$ cat config.mk
export PLATFORM = asap7
export DESIGN_NAME = button_conditioner
export DESIGN_NICKNAME = d
export VERILOG_FILES = /design/src/rtl/button_conditioner.sv
export SDC_FILE = /design/constraint.sdc
export NUM_CORES = 1
export LEC_CHECK = 0
export BUFFER_PORTS_ARGS = -buffer_cell BUFx2_ASAP7_75t_R
export CORE_MARGIN = 1.5
export CORE_UTILIZATION = 45
export CORNER = TC
export DETAILED_ROUTE_END_ITERATION = 8
export HOLD_SLACK_MARGIN = 3.0
export PLACE_DENSITY_LB_ADDON = 0.1
export SETUP_SLACK_MARGIN = 30.0
export SKIP_LAST_GASP = 1
export SLEW_MARGIN = 10
export SYNTH_ARGS = -nofsm -noshare
export SYNTH_HDL_FRONTEND = slang
export SYNTH_SLANG_ARGS = --single-unit
$ cat constraint.sdc
# times in ps, capacitances in fF
create_clock -name clk_25_175 -period 320 [get_ports clk_25_175]
set_clock_uncertainty 5 [all_clocks]
set_input_delay 32 -clock clk_25_175 [delete_from_list [all_inputs] [get_ports clk_25_175]]
set_output_delay 32 -clock clk_25_175 [all_outputs]
set_load 1 [all_outputs]
$ cat src/rtl/button_conditioner.sv
// Conditions four raw game buttons: 2-FF sync into clk_25_175, counter debounce, one-cycle press events.
// Defining AUTOREPEAT_EN adds per-button autorepeat (L/R/D only); undefined gives press events only.
module button_conditioner #(
  parameter int DEBOUNCE_CYCLES = 250000,
  parameter int REPEAT_DELAY    = 4000000,
  parameter int REPEAT_RATE     = 1250000
) (
  input  logic       clk_25_175,
  input  logic       reset,
  input  logic [3:0] butt_raw,
  output logic [3:0] butt_level,
  output logic [3:0] butt_evt,
  output logic [3:0] butt_repeat
);

  localparam int            CW       = $clog2(DEBOUNCE_CYCLES);
  localparam logic [CW-1:0] CNT_LAST = CW'(DEBOUNCE_CYCLES - 1);

  if (DEBOUNCE_CYCLES < 2 || REPEAT_DELAY < 2 || REPEAT_RATE < 2) begin : g_param_check
    $error("button_conditioner: DEBOUNCE_CYCLES, REPEAT_DELAY and REPEAT_RATE must be >= 2");
  end

  logic [3:0]    sync1;
  logic [3:0]    sync2;
  logic [3:0]    level_d;
  logic [CW-1:0] cnt [4];
  logic [3:0]    press;

  // NOTE: the counter array is tiny and must start at zero, so it is reset like any other
  // register; large storage arrays would normally be left out of the reset.
  always_ff @(posedge clk_25_175 or posedge reset) begin
    if (reset) begin
      sync1      <= '0;
      sync2      <= '0;
      butt_level <= '0;
      level_d    <= '0;
      for (int i = 0; i < 4; i++) cnt[i] <= '0;
    end else begin
      // NOTE: non-blocking assignments make sync2 take the old sync1, giving two real flops.
      sync1   <= butt_raw;
      sync2   <= sync1;
      level_d <= butt_level;
      for (int i = 0; i < 4; i++) begin
        if (sync2[i] == butt_level[i]) begin
          cnt[i] <= '0;
        end else if (cnt[i] == CNT_LAST) begin
          butt_level[i] <= sync2[i];
          cnt[i]        <= '0;
        end else begin
          cnt[i] <= cnt[i] + 1'b1;
        end
      end
    end
  end

  assign press = butt_level & ~level_d;

`ifdef AUTOREPEAT_EN
  typedef enum logic [1:0] {IDLE, DELAY, REPEAT} ar_state_t;

  localparam int            TMAX       = (REPEAT_DELAY > REPEAT_RATE) ? REPEAT_DELAY : REPEAT_RATE;
  localparam int            TW         = $clog2(TMAX);
  localparam logic [TW-1:0] DELAY_LAST = TW'(REPEAT_DELAY - 1);
  localparam logic [TW-1:0] RATE_LAST  = TW'(REPEAT_RATE - 1);
  localparam logic [3:0]    AR_MASK    = 4'b1101;  // T (bit 1) never repeats

  ar_state_t     state [4];
  logic [TW-1:0] timer [4];
  logic [3:0]    fall_now;
  logic [3:0]    cancel;
  logic          lr_both;

  // Cancel in the same cycle the stable level drops, not a cycle later.
  // NOTE: every always_comb output gets a default first so no path can infer a latch.
  always_comb begin
    fall_now = '0;
    for (int i = 0; i < 4; i++)
      fall_now[i] = butt_level[i] & ~sync2[i] & (cnt[i] == CNT_LAST);
    lr_both   = butt_level[0] & butt_level[2];
    cancel    = fall_now | ~AR_MASK;
    cancel[0] = cancel[0] | lr_both;
    cancel[2] = cancel[2] | lr_both;
  end

  always_ff @(posedge clk_25_175 or posedge reset) begin
    if (reset) begin
      butt_evt    <= '0;
      butt_repeat <= '0;
      for (int i = 0; i < 4; i++) begin
        state[i] <= IDLE;
        timer[i] <= '0;
      end
    end else begin
      for (int i = 0; i < 4; i++) begin
        butt_evt[i] <= press[i];
        if (cancel[i]) begin
          state[i]       <= IDLE;
          timer[i]       <= '0;
          butt_repeat[i] <= 1'b0;
        end else begin
          case (state[i])
            IDLE: begin
              if (press[i]) begin
                state[i] <= DELAY;
                timer[i] <= '0;
              end
            end
            DELAY: begin
              if (timer[i] == DELAY_LAST) begin
                butt_evt[i]    <= 1'b1;
                butt_repeat[i] <= 1'b1;
                state[i]       <= REPEAT;
                timer[i]       <= '0;
              end else begin
                timer[i] <= timer[i] + 1'b1;
              end
            end
            REPEAT: begin
              if (timer[i] == RATE_LAST) begin
                butt_evt[i] <= 1'b1;
                timer[i]    <= '0;
              end else begin
                timer[i] <= timer[i] + 1'b1;
              end
            end
            default: begin
              state[i]       <= IDLE;
              timer[i]       <= '0;
              butt_repeat[i] <= 1'b0;
            end
          endcase
        end
      end
    end
  end
`else
  always_ff @(posedge clk_25_175 or posedge reset) begin
    if (reset) butt_evt <= '0;
    else       butt_evt <= press;
  end

  assign butt_repeat = 4'b0000;
`endif

endmodule
==> results of run 1 <==
## state kept, by name, indices dropped and copies added, names as in the netlist
signal      flops
cnt            72
butt_evt        4
butt_level      4
level_d         4
sync1           4
sync2           4
## per-stage QoR
stage | utilization, % | total power [mW] | cell area [um^2]
global route | 53.0 | 0.465 | 76.2
floorplan | - | 0.242 | 70.5
finish | 53.0 | 0.446 | 76.2
global placement | 51.1 | 0.246 | 73.4
CTS | 53.0 | 0.451 | 76.2
detailed placement | 51.1 | 0.246 | 73.4
## area by class of cell
cell class,count,share of cell area (%)
Tap cell,88,3.37
Inverter,34,1.99
Sequential cell,92,45.8
Clock inverter,4,0.498
Clock buffer,12,1.80
Timing Repair Buffer,37,3.73
Tie cell,96,5.51
Multi-Input combinational cell,261,37.3
## cell usage after synthesis, drive strengths merged
library cell | count | area [um^2]
AOI211 | 1 | 0.175
XNOR2 | 2 | 0.321
AND3 | 37 | 3.27
BUF | 17 | 1.50
TIELO | 1 | 0.0437
OA211 | 10 | 1.17
OR5 | 8 | 0.933
XOR2 | 16 | 2.57
AO31 | 5 | 1.17
AND2 | 22 | 1.92
AOI21 | 2 | 0.233
INV | 34 | 1.49
AO21 | 2 | 0.175
NOR3 | 7 | 1.12
AND5 | 3 | 0.350
OAI21 | 24 | 2.80
OR3 | 33 | 2.95
OA31 | 5 | 1.09
OR2 | 10 | 0.904
NAND3 | 3 | 0.481
AND4 | 9 | 0.933
OA21 | 4 | 0.408
DFFASRHQN | 92 | 34.9
OR4 | 24 | 2.46
NOR2 | 9 | 0.787
TIEHI | 1 | 0.0437
NAND2 | 25 | 2.19
## cell families (layout without fill, tap and decap cells)
kind of cell | Yosys count | count (layout)
buffers and inverters | 51 | 87
AOI/OAI and AO/OA | 53 | 53
DFF | 92 | 92
xor gates and xnor gates | 18 | 18
and+or+nand+nor | 190 | 190
other | 2 | 96
## power breakdown
part           total (mW)  leakage, nW  internal, mW  switching [mW]
combinational      0.0358         33.1        0.0128          0.0230
sequential          0.206         13.4         0.200         0.00555
clock               0.204         2.15        0.0843           0.119
## tightest hold or removal path, stage by stage
cell,delay (ps)
BUFx2,15
BUFx2,17
BUFx2,17
BUFx2,17
## timing repair
| item | 4_1_cts | 5_1_grt |
|---|---|---|
| hold buffers | 14 | 0 |
| endpoints found under the setup margin | 0 | 0 |
| hold endpoints to repair | 44 | 0 |
## per-layer routing
| metal | routed length, um | up-vias | track usage, % |
|---|---|---|---|
| M1 | - | 1575 | - |
| M2 | 435 | 2339 | 13.8 |
| M3 | 508 | 160 | 11.1 |
| M4 | 61 | 22 | 1.31 |
| M5 | 27 | 0 | 2.22 |
| M6 | 0 | 0 | 0 |
| M7 | 0 | - | 0 |
## final timing paths
path / end / slack, ps
worst max-delay path: cnt[13] / 34
worst min-delay path: sync1[2] / 8
worst max register to register: cnt[13] / 34
worst min register to register: sync2[0] / 39
max in group asynchronous: cnt[40] / 194
min in group asynchronous: cnt[71] / 14
==> results.toml, run 1 <==
[status]
status = "completed"

[drt]
via_count = 4096
ant_nets = 0
viasPerCell = 6.56
first_iter_violations = 149
finalWirelength_mm = 1.03
dr.pass1.iters = 2
wire_per_inst_um = 1.65
drc = 0

[logic_synthesis]
synth-adder-area-share_pct = 0
avgSynthCellArea_um2 = 0.163
ys_ff_latch = 92
synth_compound_area_share_pct = 10.9
syn_area_um2 = 66.4
synth_xor_xnor_area_share_pct = 4.35
synth_comb_area_leader = "simple AND/OR/NAND/NOR gates"
synthCells = 406
synth-simple-area-share_pct = 27.6
synth_seq_area_share_pct = 52.6
synthDistinctLibCells = 35
ys_warn_count = 1

[floorplanning]
start_util_pct = 46.2
core_area_um2 = 144
die-area_um2 = 229
rows = 44
die_x_um = 15.1
die_height_um = 15.1
ios = 18

[sta]
tightest_slew_ps = 139
hold_viol = 0
worst_slack_ps = 34.5
setup_viol = 0
slew_violations = 0
hold_slack_ps = 7.75
fin_crit_sh_pct = 89.2
fmax_mhz = 3500
layout_min_cycle_time_ps = 286
rsz0062_at_grt = "false"
finalSetupTns_ps = 0
max-slew-margin-rel_pct = 56.6

[placed_design]
dp_cells = 594
gp_congestion = 0.502
dp_hpwl_um = 740
preCtsSetupSlack_ps = 42.8
port_buffers = 13

[power]
leakage_nw = 48.7
powerDensity_mw_per_mm2 = 5850
max-vdd-ir-drop_mv = 1.82

[min_path]
hold_path.startpoint = "butt_raw[2]"
worstHoldPathCells = 4
hold_path_class = "in2reg"

[critical_path]
worstSetupStartpointType = "register"
rr_worst_depth = 4
arrival_ps = 330
crit_cells = 4
path_buf_inv = 0
cp_top_family = "simple AND/OR/NAND/NOR gates"
startpoint = "cnt[3]"
critPathMaxFanout = 5
cp.required_ps = 365
r2r-start = "cnt[3]"
max_stage_delay_ps = 80
critical_path_class = "reg2reg"
end_kind = "register"
crit_chain = "OR5x1, OR4x2, XOR2x2, AND2x2"
cp_slowest_cell = "DFFASRHQNx1"

[final_layout]
area_growth_syn_to_layout_pct = 14.8
regArea_um2 = 34.9
multi_input_area_um2 = 28.4
final_layout_size_suffix_gt1_share_pct = 25.0
mostFrequentLayoutCells = "DFFASRHQNx1 (92), TIEHIx1 (92), AND3x1 (35)"
n_antenna_cell = 0
nFillCells = 761
fin_nets = 537
fin_cells = 624

[cts]
root_buffer = "BUFx4"
postCtsSetupBuffers = 0
htree_levels = 3
cts_resized = 0
clockBufferDepth = 2
cts_tree = "done"
clock_sinks = 92
clk_latency_ps = 67
clk_pin_slew_ps = 29
cts_made_buffers = 9

[global_route]
track_usage_pct = 5.79
grt-ovfl-total = 0
grt_pass1_wl_mm = 1.75
grt_pass1_vias = 3798
grt_max_degree = 44

[run]
cap_violations = 0
Power figures use the tool's default switching activity.
==> inputs of run 2 (changes only) <==
--- a/config.mk
+++ b/config.mk
@@ -5,7 +5,9 @@
 export SDC_FILE = /design/constraint.sdc
 export NUM_CORES = 1
 export LEC_CHECK = 0
+export ABC_AREA = 1
 export BUFFER_PORTS_ARGS = -buffer_cell BUFx2_ASAP7_75t_R
+export CORE_ASPECT_RATIO = 0.6
 export CORE_MARGIN = 1.5
 export CORE_UTILIZATION = 45
 export CORNER = TC
==> results.toml, run 2 <==
[drt]
wire_per_inst_um = 1.63
dr.pass1.iters = 2
first_iter_violations = 116
finalWirelength_mm = 1.18
via_count = 4548
viasPerCell = 6.32
ant_nets = 0
drc = 0

[final_layout]
area_growth_syn_to_layout_pct = 12.6
n_antenna_cell = 0
final_layout_size_suffix_gt1_share_pct = 18.7
utilization_pct = 52.5
nFillCells = 863
top_register = "cnt"
mostFrequentLayoutCells = "DFFASRHQNx1 (92), TIEHIx1 (92), INVx1 (74)"
largest_reg_flops = 72
multi_input_area_um2 = 36.0
regArea_um2 = 34.9
fin_nets = 649
fin_area_um2 = 84.8

[global_route]
track_usage_pct = 5.81
grt_pass1_wl_mm = 1.96
grt_max_degree = 44
grt_pass1_vias = 4203
grt-ovfl-total = 0

[critical_path]
critical_path_class = "reg2reg"
rrSetupSlack_ps = 55
critPathMaxFanout = 4
startpoint = "cnt[39]"
crit_chain = "NOR2x1, NAND2x1, NOR3x1, AOI21x1, INVx1, AOI21x1"
end_kind = "register"
worstSetupStartpointType = "register"
cp_top_family = "simple AND/OR/NAND/NOR gates"
r2r-start = "cnt[39]"
arrival_ps = 307
cp_slowest_cell = "DFFASRHQNx1"
cp.required_ps = 361
path_buf_inv = 1
max_stage_delay_ps = 79
crit_top_cell = "AOI21x1"

[placed_design]
port_buffers = 13
gp_congestion = 0.573
dpl_cell_area_um2 = 82.1
dp_hpwl_um = 889

[logic_synthesis]
ys_warn_count = 1
synth_seq_area_share_pct = 46.3
async_flop_share_pct = 100
ys_top_cells_by_count = "DFFASRHQNx1 (92), INVx1 (75), NOR2x1 (67)"
ys.flop_type = "DFFASRHQNx1"
ys_ff_latch = 92
syn_area_um2 = 75.3
netlist_top_cells_area = "DFFASRHQNx1 (46%), NOR2x1 (7.8%), NAND2x1 (6.7%), NAND3x1 (4.7%), AOI21x1 (4.6%)"
avgSynthCellArea_um2 = 0.146
synthCells = 517
yosysTopAreaCellShare_pct = 46.3
synth_top_area_cell = "DFFASRHQNx1"
synth.most_common_cell = "DFFASRHQNx1"
synthDistinctLibCells = 29

[cts]
htree_levels = 3
cts_resized = 0
clk_pin_slew_ps = 30
clock_sinks = 92
postCtsSetupBuffers = 0
clk_latency_ps = 66
cts_made_buffers = 9
clockBufferDepth = 2
cts_tree = "done"
root_buffer = "BUFx4"

[sta]
rsz0062_at_grt = "false"
setup_viol = 0
finalSetupTns_ps = 0
fin_crit_sh_pct = 82.9
hold_slack_ps = 1.12
slew_violations = 0
hold_viol = 0
fmax_mhz = 3770
tightest_slew_ps = 138
max-slew-margin-rel_pct = 57.0
layout_min_cycle_time_ps = 265

[floorplanning]
rows = 36
die-area_um2 = 256
ios = 18
die_x_um = 19.7
die_height_um = 13.0
core_area_um2 = 162
start_util_pct = 46.6

[power]
powerDensity_mw_per_mm2 = 5330
max-vdd-ir-drop_mv = 2.23
leakage_nw = 53.0

[status]
status = "completed"

[run]
cap_violations = 0

[min_path]
hold_path_class = "in2async"
-- run 2: cell types whose count changed after synthesis, sizes merged, moves of 8 or more --
cell / previous run / this run
OR2: 10 / 2
BUF: 17 / 8
XOR2: 16 / 6
NOR2: 9 / 81
AO21: 2 / 16
OA211: 10 / 0
INV: 34 / 79
NAND3: 3 / 22
OR4: 24 / 1
AOI21: 2 / 30
OR5: 8 / 0
NAND2: 25 / 70
OR3: 33 / 2
-- run 2: worst paths after layout --
path,cells after the start,to
min reg2reg,1,sync2[1]
min,3,cnt[66]
min in group clk_25_175,4,sync1[2]
max in group asynchronous,4,cnt[5]
max,6,cnt[50]
max reg2reg,6,cnt[50]
-- run 2: cell type report --
class                      instances  area share (%)
multi-input combinational        336            42.5
tie                               96            4.95
timing repair buffer              29            2.68
inverter                          79            4.18
clock buffer                      12            1.65
tap                               72            2.48
sequential                        92            41.1
clock inverter                     4           0.430
-- run 2: layer usage --
| metal | share of wire (%) | wire length (um) | global-route usage, % |
|---|---|---|---|
| M2 | 48 | 560 | 15.4 |
| M5 | 1.2 | 14 | 0.912 |
| M4 | 6.9 | 81 | 1.85 |
| M3 | 44 | 521 | 10.4 |
| M6 | 0 | 0 | 0 |
| M7 | 0 | 0 | 0 |
-- run 2: tightest hold or removal path: stages --
cell	delay (ps)
BUFx2	15
BUFx2	19
INVx3	46
-- run 2: cell families (layout without fill, tap and decap cells) --
family | Yosys count | count (layout) | synth area share, %
xor+xnor | 11 | 11 | 2.34
simple gates | 244 | 244 | 33.5
other cells | 2 | 96 | 0.116
buf+inv | 87 | 124 | 5.67
flops | 92 | 92 | 46.3
compound gates | 81 | 81 | 12.0
-- run 2: timing repair --
| item | in CTS | in global routing |
|---|---|---|
| hold buffers | 13 | 0 |
| setup endpoints to repair | 0 | 0 |
| hold endpoints to repair | 45 | 0 |
-- run 2: power by group --
| part | total (mW) | internal [mW] | switching (mW) |
|---|---|---|---|
| clock | 0.207 | 0.0868 | 0.121 |
| combinational | 0.0395 | 0.0110 | 0.0285 |
| sequential | 0.205 | 0.200 | 0.00504 |
-- run 2: stage by stage --
stage,setup WS [ps],instances,power [mW]
2_1_floorplan,40.3,611,0.243
3_3_place_gp,56.2,691,0.248
3_5_place_dp,52.8,691,0.248
4_1_cts,54.2,720,0.456
5_1_grt,41.0,720,0.468
6_report,54.7,720,0.452
==> inputs of run 3 (changes only) <==
--- a/config.mk
+++ b/config.mk
@@ -5,7 +5,7 @@
 export SDC_FILE = /design/constraint.sdc
 export NUM_CORES = 1
 export LEC_CHECK = 0
-export ABC_AREA = 1
+export ABC_AREA = 0
 export BUFFER_PORTS_ARGS = -buffer_cell BUFx2_ASAP7_75t_R
 export CORE_ASPECT_RATIO = 0.6
 export CORE_MARGIN = 1.5
==> constraint.sdc (replaced) <==
# times in ps, capacitances in fF
create_clock -name clk_25_175 -period 262 [get_ports clk_25_175]
set_clock_uncertainty 5 [all_clocks]
set_input_delay 26.2 -clock clk_25_175 [delete_from_list [all_inputs] [get_ports clk_25_175]]
set_output_delay 26.2 -clock clk_25_175 [all_outputs]
set_load 1 [all_outputs]
==> results.toml, run 3 (synthesis gave the netlist of run 1 again) <==
[status]
status = "finished, violations left"
violations = "setup timing"

[final_layout]
top_register = "cnt"
mostFrequentLayoutCell = "BUFx3"
largest_reg_flops = 72
area_growth_syn_to_layout_pct = 29.9
mostFrequentLayoutCells = "BUFx3 (97), DFFASRHQNx1 (92), TIEHIx1 (92)"
n_antenna_cell = 0
regArea_um2 = 34.9
fin_area_um2 = 86.2
multi_input_area_um2 = 29.2
fin_nets = 642
fin_cells = 709
final_layout_size_suffix_gt1_share_pct = 38.5
nFillCells = 738

[min_path]
hold_path_class = "in2async"

[critical_path]
arrival_ps = 311
critical_path_class = "reg2reg"
rr_worst_depth = 4
end_kind = "register"
crit_chain = "OR5x1, OR4x1, XOR2x2, AND2x2"
worstSetupStartpointType = "register"
crit_cells = 4
cp_top_family = "simple AND/OR/NAND/NOR gates"
cp_slowest_cell = "OR5x1"
path_buf_inv = 0
critPathMaxFanout = 6
cp.required_ps = 308
max_stage_delay_ps = 66

[floorplanning]
die-area_um2 = 232
core_area_um2 = 144
die_x_um = 18.7
die_height_um = 12.4
rows = 34
start_util_pct = 46.2
ios = 18

[drt]
dr.pass1.iters = 2
routed-wl-m4_um = 77
ant_nets = 0
wire_per_inst_um = 1.72
viasPerCell = 6.66
finalWirelength_mm = 1.22
via_count = 4720
first_iter_violations = 121
wl_m3_um = 577
drc = 0
wl_m2_um = 541

[power]
clkPwrFrac_pct = 43.4
power_switching_mw = 0.196
p_int_mw = 0.351
powerDensity_mw_per_mm2 = 6340
swShare_pct = 35.9
leakage_nw = 71.2
max-vdd-ir-drop_mv = 2.53
power_frac_comb_pct = 11.2
p_seq_share_pct = 45.4

[sta]
fmax_mhz = 3770
setup_viol = 3
max-slew-margin-rel_pct = 61.3
fin_crit_sh_pct = 101
hold_slack_ps = 11.6
slew_violations = 0
rsz0062_at_grt = "true"
hold_viol = 0
layout_min_cycle_time_ps = 265
tightest_slew_ps = 124
worst_slack_ps = -3.39

[cts]
clock_sinks = 92
cts_made_buffers = 9
clk_pin_slew_ps = 30
clockBufferDepth = 2
clk_latency_ps = 69
cts_tree = "done"
root_buffer = "BUFx4"
htree_levels = 3

[global_route]
grt_pass1_vias = 4239
grtUsagem4_pct = 1.77
grt_max_degree = 40
grt_busiest_layer = "M2"
grt_pass1_wl_mm = 2.00
grt_use_m3_pct = 12.2
grt-ovfl-total = 0
track_usage_pct = 6.55
grtUsagem2_pct = 16.7

[placed_design]
preCtsSetupSlack_ps = 2.23
gp_congestion = 0.559
dpl_cell_area_um2 = 78.2
dp_cells = 633
dp_hpwl_um = 822
port_buffers = 13

[run]
cap_violations = 0
## run 3: tightest hold or removal path, cell delays in order
cell,delay [ps]
BUFx2,15
BUFx2,17
BUFx2,19
INVx3,47
## run 3: layout make-up
type / instances / share of cell area (%)
sequential: 92 / 40.4
multi-input combinational: 262 / 33.9
timing repair buffer: 141 / 14.7
tie: 96 / 4.87
tap: 68 / 2.30
inverter: 34 / 1.78
clock buffer: 10 / 1.15
clock inverter: 6 / 0.930
## run 3: repair_timing
action	4_1_cts	5_1_grt
pin swaps	41	31
hold endpoints to repair	41	0
setup endpoints to repair	53	58
gates resized for setup	11	7
setup buffers	30	11
gates cloned	1	0
hold buffers	18	0
## run 3: path summary, 6_finish.rpt
path / start / to / slack (ps)
worst max-delay path: cnt[56] / cnt[64] / -3
worst min-delay path: reset / butt_evt[3] / 12
worst max register to register: cnt[56] / cnt[64] / -3
worst min register to register: sync1[1] / sync2[1] / 41
max in group asynchronous: reset / level_d[2] / 149
min in group clk_25_175: butt_raw[2] / sync1[2] / 16
## run 3: stage by stage
stage | TNS (ps) | util, % | total power, mW
2_1_floorplan | -77.2 | - | 0.295
3_3_place_gp | 0 | 54.4 | 0.308
3_5_place_dp | 0 | 54.4 | 0.309
4_1_cts | -2.00 | 59.1 | 0.549
5_1_grt | -19.7 | 60.0 | 0.566
6_report | -5.49 | 60.0 | 0.547
## run 3: power by group through the flow
stage	registers [mW]	clock network, mW	logic [mW]
after floorplan	0.260	0	0.0353
after global placement	0.257	0	0.0512
after detailed placement	0.257	0	0.0516
after CTS	0.248	0.241	0.0597
after global routing	0.249	0.252	0.0651
final	0.248	0.237	0.0613
## run 3: routing by layer
metal  up-vias  share of wire, %
M3         182                47
M5           0               1.7
M1        1786                 -
M6           0                 0
M7           -                 0
M2        2724                44
M4          28               6.3
